==> src/rtl/trigger_bank.sv <==
// Bank of NCH gated AC/DC power triggers with pulse qualification and DC arbitration.
// Optional complement input is enabled by defining TRIGGER_BANK_COMP_EN.
module trigger_bank #(
    parameter int unsigned    NCH       = 4,
    parameter int unsigned    FILT      = 0,
    parameter int unsigned    DC_TIE    = 0,
    parameter logic [NCH-1:0] RESET_VAL = '0
) (
    input  logic           i_clk,
    input  logic           i_reset_n,
    input  logic [NCH-1:0] i_set_gate,
    input  logic [NCH-1:0] i_ac_set,
    input  logic [NCH-1:0] i_dc_set,
    input  logic [NCH-1:0] i_reset_gate,
    input  logic [NCH-1:0] i_ac_reset,
    input  logic [NCH-1:0] i_dc_reset,
    input  logic [NCH-1:0] i_ac_comp,
    output logic [NCH-1:0] o_out,
    output logic [NCH-1:0] o_nout,
    output logic [NCH-1:0] o_changed
);

    localparam int unsigned       CW      = 5;
    localparam logic [CW-1:0]     CNT_HIT = CW'(FILT);
    localparam logic [CW-1:0]     CNT_SAT = CW'(FILT + 1);

`ifdef TRIGGER_BANK_COMP_EN
    localparam int unsigned NQ = 3;
`else
    localparam int unsigned NQ = 2;
`endif

    logic [NQ*NCH-1:0] ac_flat;
    logic [NQ*NCH-1:0] q_flat;
    logic [NCH-1:0]    q_set;
    logic [NCH-1:0]    q_reset;
    logic [NCH-1:0]    q_comp;

    logic [NCH-1:0]    state_q;
    logic [NCH-1:0]    state_d;
    logic [NCH-1:0]    changed_q;
    logic [NCH-1:0]    dcs_low_prev_q;
    logic [NCH-1:0]    dcr_low_prev_q;
    logic [NCH-1:0]    own_set_q;
    logic [NCH-1:0]    own_set_d;
    logic [NCH-1:0]    dc_hold_q;

`ifdef TRIGGER_BANK_COMP_EN
    assign ac_flat = {i_ac_comp, i_ac_reset, i_ac_set};
    assign q_comp  = q_flat[2*NCH +: NCH];
`else
    logic unused_ac_comp;
    assign unused_ac_comp = ^i_ac_comp;
    assign ac_flat        = {i_ac_reset, i_ac_set};
    assign q_comp         = '0;
`endif

    assign q_set   = q_flat[0 +: NCH];
    assign q_reset = q_flat[NCH +: NCH];

    // Pulse qualifier: an input must be seen low after reset (armed) before it can fire.
    for (genvar k = 0; k < NQ; k++) begin : g_qual
        for (genvar i = 0; i < NCH; i++) begin : g_ch
            logic [CW-1:0] cnt_q;
            logic          armed_q;
            logic          in_s;

            assign in_s = ac_flat[k*NCH + i];

            always_ff @(posedge i_clk or negedge i_reset_n) begin
                if (!i_reset_n) begin
                    cnt_q   <= '0;
                    armed_q <= 1'b0;
                end else if (!in_s) begin
                    cnt_q   <= '0;
                    armed_q <= 1'b1;
                end else if (armed_q && (cnt_q != CNT_SAT)) begin
                    cnt_q <= cnt_q + CW'(1);
                end
            end

            assign q_flat[k*NCH + i] = in_s & armed_q & (cnt_q == CNT_HIT);
        end
    end

    // Next state: DC levels with last-fall-wins ownership, else AC rule.
    always_comb begin
        logic sl;
        logic rl;
        logic fs;
        logic fr;
        logic win;
        state_d   = state_q;
        own_set_d = own_set_q;
        sl        = 1'b0;
        rl        = 1'b0;
        fs        = 1'b0;
        fr        = 1'b0;
        win       = 1'b0;
        for (int i = 0; i < int'(NCH); i++) begin
            sl  = ~i_dc_set[i];
            rl  = ~i_dc_reset[i];
            fs  = sl & ~dcs_low_prev_q[i];
            fr  = rl & ~dcr_low_prev_q[i];
            win = own_set_q[i];
            if (sl || rl) begin
                if (sl && rl) begin
                    if (fs && fr) begin
                        win = (DC_TIE != 0);
                    end else if (fs) begin
                        win = 1'b1;
                    end else if (fr) begin
                        win = 1'b0;
                    end
                end else begin
                    win = sl;
                end
                own_set_d[i] = win;
                state_d[i]   = win;
            end else if (!dc_hold_q[i]) begin
                if (q_comp[i]) begin
                    state_d[i] = ~state_q[i];
                end else if (state_q[i]) begin
                    state_d[i] = ~(i_reset_gate[i] & q_reset[i]);
                end else begin
                    state_d[i] = i_set_gate[i] & q_set[i];
                end
            end
        end
    end

    // Low flags reset to "high" so a DC input low at release counts as a first-cycle fall.
    always_ff @(posedge i_clk or negedge i_reset_n) begin
        if (!i_reset_n) begin
            state_q        <= RESET_VAL;
            changed_q      <= '0;
            dcs_low_prev_q <= '0;
            dcr_low_prev_q <= '0;
            own_set_q      <= '0;
            dc_hold_q      <= '0;
        end else begin
            state_q        <= state_d;
            changed_q      <= state_d ^ state_q;
            dcs_low_prev_q <= ~i_dc_set;
            dcr_low_prev_q <= ~i_dc_reset;
            own_set_q      <= own_set_d;
            dc_hold_q      <= ~i_dc_set | ~i_dc_reset;
        end
    end

    assign o_out     = state_q;
    assign o_nout    = ~state_q;
    assign o_changed = changed_q;

endmodule

==> config.mk <==
export PLATFORM = ihp-sg13g2
export DESIGN_NAME = trigger_bank
export DESIGN_NICKNAME = d
export VERILOG_FILES = /design/src/rtl/trigger_bank.sv
export SDC_FILE = /design/constraint.sdc
export NUM_CORES = 1
export LEC_CHECK = 0
export BUFFER_PORTS_ARGS = -buffer_cell sg13g2_buf_2
export CAP_MARGIN = 20
export CORE_MARGIN = 24
export CORE_UTILIZATION = 58
export CTS_BUF_LIST = sg13g2_buf_4 sg13g2_buf_8
export DETAILED_ROUTE_END_ITERATION = 8
export PLACE_DENSITY = 0.89
export SYNTH_ARGS = -nofsm -noshare
export SYNTH_HDL_FRONTEND = slang
export SYNTH_SLANG_ARGS = --single-unit
==> constraint.sdc <==
create_clock -name i_clk -period 1.3 [get_ports i_clk]
set_clock_uncertainty 0.05 [all_clocks]
set_input_delay 0 -clock i_clk [delete_from_list [all_inputs] [get_ports i_clk]]
set_output_delay 0 -clock i_clk [all_outputs]
set_load 0.02 [all_outputs]
## Word level (Yosys, flattened, before mapping)

Index checks and enable logic that the tools add are counted.

| storage, ports and cells | value |
|---|---|
| register bits after elaboration | 72 |
| input bits | 30 |
| output and inout bits | 12 |

| operators by class | value |
|---|---|
| $add $sub $neg | 8 |
| eq/ne operators | 16 |
| muxes and demuxes | 44 |
| bitwise operators | 57 |
| reductions and logical operators | 28 |

Operator list:

| kind | number |
|---|---|
| two-way mux 5 bit | 16 |
| adder 5 x 1 -> 5 bit, second input constant | 8 |
| logical NOT 5 bit | 8 |
| inequality test 5 x 1 -> 1 bit, second input constant | 8 |
| AND 1 bit | 32 |
| two-way mux 1 bit | 28 |
| NOT 1 bit | 20 |
| logical AND 1 bit | 16 |
| inequality test 2 x 1 -> 1 bit, second input constant | 8 |
| NOT 4 bit | 3 |
| logical OR 1 bit | 4 |
| bitwise OR 4 bit | 1 |
| bitwise XOR 4 bit | 1 |

## Longest topological paths before layout

Gate-level depths: netlist of run 1.

| logic depth | value |
|---|---|
| depth after elaboration | 8 |
| mapped depth | 5 |

## Worst setup path after synthesis of run 1

OpenSTA, ideal clock, no wires.

| timing | value |
|---|---|
| path type | register to register |
| from | reg g_qual[0].g_ch[1].cnt_q[1] |
| to | reg changed_q[1] (netlist: o_changed[1]) |
| library setup time | 0.117 ns |
| arrival time | 0.780 ns |
| slack | 0.353 ns |
| cell stages (with the launch flop) | 5 |
| period minus slack after synthesis | 0.947 ns |
| cell sequence | dfrbpq_1 > or4_1 > or4_1 > o21ai_1 > a21o_1 |

| between the ends | value |
|---|---|
| longest elaborated chain between the ends | 7 |

RTL lines:

| element | line | text |
|---|---|---|
| start: declaration | 64 | `logic [CW-1:0] cnt_q;` |
| start signal: assignment | 78 | `cnt_q <= cnt_q + CW'(1);` |
| logical NOT 5 bit | 82 | `assign q_flat[k*NCH + i] = in_s & armed_q & (cnt_q == CNT_HIT);` |
| AND 1 bit | 82 |  |
| AND 1 bit | 126 | `state_d[i] = i_set_gate[i] & q_set[i];` |
| two-way mux 1 bit | 123 | `end else if (state_q[i]) begin` |
| two-way mux 1 bit | 120 | `end else if (!dc_hold_q[i]) begin` |
| two-way mux 1 bit | 106 | `if (sl \|\| rl) begin` |
| bitwise XOR 4 bit | 143 | `changed_q <= state_d ^ state_q;` |
| end signal: assignment | 143 |  |
| end: declaration | 41 | `logic [NCH-1:0] changed_q;` |

No other way between the ends.
A chain may end at the register's enable or synchronous reset.

## Worst setup path in the final report of run 1

| timing | value |
|---|---|
| from | reg g_qual[1].g_ch[2].cnt_q[2] |
| to | reg changed_q[2] (netlist: o_changed[2]) |

| between the ends | value |
|---|---|
| longest elaborated chain between the ends | 8 |

RTL lines:

| element | line | text |
|---|---|---|
| start: declaration | 64 |  |
| start signal: assignment | 78 |  |
| logical NOT 5 bit | 82 |  |
| AND 1 bit | 82 |  |
| AND 1 bit | 124 | `state_d[i] = ~(i_reset_gate[i] & q_reset[i]);` |
| NOT 1 bit | 124 |  |
| two-way mux 1 bit | 123 |  |
| two-way mux 1 bit | 120 |  |
| two-way mux 1 bit | 106 |  |
| bitwise XOR 4 bit | 143 |  |

No other way between the ends.

==> results_dict.tcl, run 1 <==
set metrics [dict create \
    holdBufCountCts 27 \
    rr_startpoint "g_qual[1].g_ch[2].cnt_q[2]" \
    synth_comb_area_leader "simple AND/OR/NAND/NOR gates" \
    die_w_um 148.6 \
    taps 0 \
    die_area_um2 22080 \
    period_share_pct 89.94 \
    ys_seq_area_share_pct 60.09 \
    clkTransAtPathRegs_ns 0.03 \
    clock_latency_ns 0.33 \
    path_cells "nor4_1 -> nand4_1 -> a221oi_1 -> or3_1" \
    cp_num_cells 4 \
    worstPathRequired_ns 1.47 \
    vias_per_cell 5.900 \
    critPathSlowestCell "nor4_1" \
    slew_headroom_pct 89.47 \
    core_um2 9480 \
    fin_crit_ns 1.169 \
    cts-htree-levels 4 \
    worstRegToRegCells 4 \
    finalHoldViolations 0 \
    fanout_violations 1 \
    rows 25 \
    clock-root-buffer "buf_4" \
    pin_count 42 \
    fmaxAchievable_ghz 0.8553 \
    grt_start_max_net_pins 17 \
    wl_metal2_mm 5.396 \
    antenna_cells 0 \
    slowest_delay_ns 0.27 \
    placed_area_um2 6310 \
    grt_remaining_overflow 0 \
    drtIter0Drc 174 \
    grt_pass1_vias 2575 \
    layout_common_cells "dfrbpq_1 (72), buf_2 (39), and2_1 (33), inv_1 (27), dlygate4sd3_1 (27)" \
    dr_wl_metal4_um 356 \
    ys_types 25 \
    cts_setup_buffers 0 \
    clkSinkCount 72 \
    fin_setup_tns_ns 0 \
    crit_arrival_ns 1.34 \
    status "finished with violations" \
    critPathLaunch "g_qual[1].g_ch[2].cnt_q[2]" \
    wl_per_cell_um 22.83 \
    cap_violations 0 \
    gp_congestion 0.5070 \
    drc 0 \
    dp_hpwl_mm 6.519 \
    layout_commonest_cell "dfrbpq_1" \
    syn_area_um2 5870 \
    die_h_um 148.6 \
    synth_xor_area_share_pct 6.677 \
    track_usage_pct 6.359 \
    slew_violations 0 \
    ys_ff_latch 72 \
    violations "max-fanout violations" \
    yosys_warnings 1 \
    drt-total-wl_mm 9.360 \
    worst_pin_slew_ns 0.2641 \
    cts_tree "done" \
    syn2layout_area_growth_pct 22.44 \
    start_kind "register" \
    ir_drop_v 0.004395 \
    wl_metal3_mm 3.588 \
    start_util_pct 61.91 \
    synth_fp_nets 337 \
    vias 2419 \
    ctsResizeCount 0 \
    io_buffers 37 \
    synth_mux_area_share_pct 0.3400 \
    drive_gt1_share_pct 15.37 \
    grt_antenna_before_repair 0 \
    hold_class "in2reg" \
    synth_compound_area_share_pct 5.471 \
    synthFlopType "dfrbpq_1" \
    min_delay_path_depth 5 \
    post-route-cell-area_um2 7187 \
    numCtsBuffers 17 \
    cp.buffers_inverters 0 \
    p_per_area_nw_per_um2 674.1 \
    leakagePower_nw 203.2 \
    worstSetupPathType "reg2reg" \
    crit_path_max_fanout 4 \
    synthSimpleGateAreaFrac_pct 25.53 \
    grt_pass1_wl_mm 15.65 \
    dr.pass1.iters 4 \
    fin_nets 434 \
    r2r_slack_ns 0.13 \
    setup-violations-final 0 \
    synth.avg_cell_area_um2 19.12 \
    critPathTopFamily "simple AND/OR/NAND/NOR gates" \
    hold_slack_ns 0.04260 \
    hold_start "i_reset_gate[3]" \
    cp-end-kind "register" \
    rsz0062_at_grt "false" \
    synth_cells 307 \
    clk_path_buf_depth 2 \
    total_power_w 0.004845 \
    antenna_left 0 \
]
[cells in the mapped netlist (6+ instances only)]
cell | number | area [um^2]
dfrbpq_1 | 72 | 3527
and2_1 | 33 | 299.4
xnor2_1 | 24 | 348.4
nand2_1 | 23 | 166.9
nor2b_1 | 20 | 181.4
inv_1 | 19 | 103.4
nor2_1 | 17 | 123.4
o21ai_1 | 16 | 145.2
nand2b_1 | 15 | 136.1
nand4_1 | 13 | 141.5
nand3_1 | 9 | 81.65
a21oi_1 | 6 | 54.43
nor4_2 | 6 | 130.6
[per-stage QoR]
step,utilization [%],cells,setup slack [ns]
3_5_place_dp,66.56,358,0.2494
6_report,75.81,410,0.1308
5_1_grt,75.81,410,0.02837
3_3_place_gp,66.56,358,0.2751
2_1_floorplan,-,307,0.3531
4_1_cts,75.81,410,0.2385
[cells by family (layout without fill, tap and decap cells)]
| kind of cell | count (synthesis) | count (layout) |
|---|---|---|
| xor+xnor | 27 | 27 |
| mux | 1 | 1 |
| simple gates | 156 | 156 |
| flops | 72 | 72 |
| compound gates | 31 | 31 |
| buf+inv | 20 | 123 |
[flip-flops by register name, indices dropped and copies added (netlist names)]
register,flops
g_qual.g_ch.cnt_q,40
g_qual.g_ch.armed_q,8
dc_hold_q,4
dcr_low_prev_q,4
dcs_low_prev_q,4
o_changed,4
o_out,4
own_set_q,4
[cell type report]
class,count,area [um^2]
Timing Repair Buffer,79,889.1
Multi-Input combinational cell,215,2232
Clock inverter,8,43.55
Fill cell,368,2293
Inverter,19,103.4
Clock buffer,17,391.9
Sequential cell,72,3527
[power breakdown]
group          switching, W  internal [W]  total, W
clock network      0.000580      0.000945   0.00153
logic              0.000148      0.000143  0.000291
registers         0.0000252       0.00300   0.00303
[per-layer routing]
metal	track usage [%]	vias up	share of wire (%)
Metal1	-	1297	-
Metal5	0	-	0.19
Metal2	17.27	1046	58
Metal4	0.4600	3	3.8
Metal3	8.766	73	38
[worst paths after layout]
| kind | endpoint |
|---|---|
| worst max-delay path | o_changed[2] |
| worst min-delay path | o_changed[3] |
| worst max register to register | o_changed[2] |
| worst min register to register | own_set_q[1] |
| max in group asynchronous | g_qual[0].g_ch[0].armed_q |
| min in group asynchronous | g_qual[0].g_ch[3].cnt_q[2] |
[worst reg2reg max path, delay by kind of cell, from the launching register on]
family | cells | stage delay, ns
compound gates | 1 | 0.20
flops | 1 | 0.21
simple gates | 3 | 0.60
(Power assumes the default switching activity.)
==> inputs of run 2 (changes only) <==
Settings changed: PLACE_DENSITY 0.89 to 0.87.
==> run 2 against run 1 <==
  * The flow still finishes with violations (max-fanout violations)
  * Setup slack improved by 0.087 ns
  * Highest routed layer unchanged
  * Critical endpoint unchanged
  * Power decreased by 0.28%
  * Hold slack got worse by 0.020 ns
  * First-iteration DRC count decreased by 17%
==> results_dict.tcl, run 2 (synthesis results as in run 1) <==
set metrics [dict create \
    drc 0 \
    layout_common_cells "dfrbpq_1 (72), buf_2 (39), and2_1 (33), inv_1 (27), dlygate4sd3_1 (25)" \
    cap_violations 0 \
    clock-root-buffer "buf_4" \
    post-route-cell-area_um2 7185 \
    cts-htree-levels 4 \
    seq_power_share_pct 62.8 \
    grt_pass1_wl_mm 15.23 \
    cts_tree "done" \
    worstSetupPathType "reg2reg" \
    clock_latency_ns 0.33 \
    die_w_um 148.6 \
    antenna_cells 0 \
    p_per_area_nw_per_um2 672.4 \
    rows 25 \
    ir_drop_v 0.006681 \
    largest_register_ffs 40 \
    slowest_delay_ns 0.23 \
    violations "max-fanout violations" \
    critPathSlowestCell "nor4_1" \
    wl_metal2_mm 5.252 \
    numCtsBuffers 17 \
    top_regs "g_qual.g_ch.cnt_q (40), g_qual.g_ch.armed_q (8)" \
    syn2layout_area_growth_pct 22.41 \
    fin_setup_tns_ns 0 \
    dp_hpwl_mm 6.752 \
    layout_commonest_cell "dfrbpq_1" \
    track_usage_pct 6.099 \
    period_share_pct 83.23 \
    vias_per_cell 5.937 \
    dr.pass1.iters 4 \
    fin_crit_ns 1.082 \
    status "finished with violations" \
    vias 2434 \
    p_int_w 0.004090 \
    slew_headroom_pct 91.29 \
    die_h_um 148.6 \
    crit_arrival_ns 1.25 \
    worst_pin_slew_ns 0.2185 \
    switchingPower_w 0.0007411 \
    p_sw_share_pct 15.34 \
    drtIter0Drc 145 \
    antenna_left 0 \
    die_area_um2 22080 \
    worstPathRequired_ns 1.46 \
    fmaxAchievable_ghz 0.9242 \
    min_delay_path_depth 5 \
    gp_congestion 0.5150 \
    start_kind "register" \
    finalHoldViolations 0 \
    pwr-share-comb_pct 6.0 \
    clkSinkCount 72 \
    start_util_pct 61.91 \
    path_cells "nor4_1 -> nand4_1 -> a221oi_1 -> or3_1" \
    cp.buffers_inverters 0 \
    r2r_slack_ns 0.22 \
    critPathTopFamily "simple AND/OR/NAND/NOR gates" \
    slew_violations 0 \
    fanout_violations 1 \
    pin_count 42 \
    rr_startpoint "g_qual[1].g_ch[2].cnt_q[2]" \
    hold_start "i_reset_gate[0]" \
    setup-violations-final 0 \
    cp-end-kind "register" \
    worstRegToRegCells 4 \
    pwr-share-clk_pct 31.3 \
    wl_per_cell_um 22.56 \
    leakagePower_nw 202.4 \
    post-route-util_pct 75.79 \
    grt_remaining_overflow 0 \
    largest_register "g_qual.g_ch.cnt_q" \
    wl_metal3_mm 3.751 \
    clk_path_buf_depth 2 \
    holdPathEnd "o_out[0]" \
    io_buffers 37 \
    hold_class "in2reg" \
    grt_antenna_before_repair 0 \
    drt-total-wl_mm 9.249 \
    placed_area_um2 6341 \
    taps 0 \
    r2r-end "o_changed[2]" \
    clkTransAtPathRegs_ns 0.03 \
    rsz0062_at_grt "false" \
    drive_gt1_share_pct 15.61 \
    fin_nets 434 \
    dr_wl_metal4_um 244 \
    grt_start_max_net_pins 17 \
    grt_pass1_vias 2534 \
    crit_path_max_fanout 4 \
    core_um2 9480 \
]
[run 2: changes by cell type in the layout (fill, tap and decap cells not counted), sizes merged]
cell	previous run	this run
buf	69	71
dlygate4sd3	27	25
[run 2: what timing repair did]
action	CTS	global route
gates resized for setup	0	0
hold buffers	25	0
endpoints found under the hold margin	80	0
setup buffers	0	0
[run 2: per-layer routing]
metal / global-route usage (%) / up-vias / share of wire [%]
Metal4: 0.06272 / 2 / 2.6
Metal3: 8.863 / 58 / 41
Metal1: - / 1299 / -
Metal5: 0 / - / 0.011
Metal2: 16.35 / 1075 / 57
[run 2: area by class of cell]
type / count / area [um^2]
sequential: 72 / 3527
fill: 368 / 2295
multi-input combinational: 215 / 2232
timing repair buffer: 79 / 887.2
clock buffer: 17 / 391.9
inverter: 19 / 103.4
clock inverter: 8 / 43.55
[run 2: worst max path at each step]
stage                                           from      endpoint  slack, ns  cells after the start
after global routing      g_qual[1].g_ch[2].cnt_q[2]  o_changed[2]       0.09                      4
final                     g_qual[1].g_ch[2].cnt_q[2]  o_changed[2]       0.22                      4
after global placement    g_qual[1].g_ch[2].cnt_q[2]  o_changed[2]       0.28                      4
after detailed placement  g_qual[1].g_ch[2].cnt_q[2]  o_changed[2]       0.26                      4
after floorplan           g_qual[0].g_ch[1].cnt_q[1]  o_changed[1]       0.35                      4
after CTS                 g_qual[1].g_ch[2].cnt_q[2]  o_changed[2]       0.24                      4
[run 2: power groups by stage]
stage                     Clock [W]  Sequential (W)  Combinational (W)
after floorplan                   0         0.00307          0.0000948
after global placement            0         0.00305           0.000235
after detailed placement          0         0.00306           0.000243
after CTS                   0.00154         0.00303           0.000290
after global routing        0.00164         0.00304           0.000317
final                       0.00151         0.00303           0.000288
[run 2: per-stage QoR]
stage / total power (W) / worst slack, ns / instances / hold slack [ns]
3_3_place_gp: 0.003289 / 0.2828 / 359 / 0.08358
3_5_place_dp: 0.003300 / 0.2556 / 360 / 0.08751
6_report: 0.004831 / 0.2180 / 410 / 0.02259
5_1_grt: 0.004991 / 0.09023 / 410 / 0.02563
4_1_cts: 0.004857 / 0.2401 / 410 / 0.009146
2_1_floorplan: 0.003162 / 0.3531 / 307 / 0.0008382
[run 2: worst reg2reg max path: stages (launching register included)]
cell	delay [ns]
dfrbpq_1	0.20
nor4_1	0.23
nand4_1	0.21
a221oi_1	0.17
or3_1	0.11
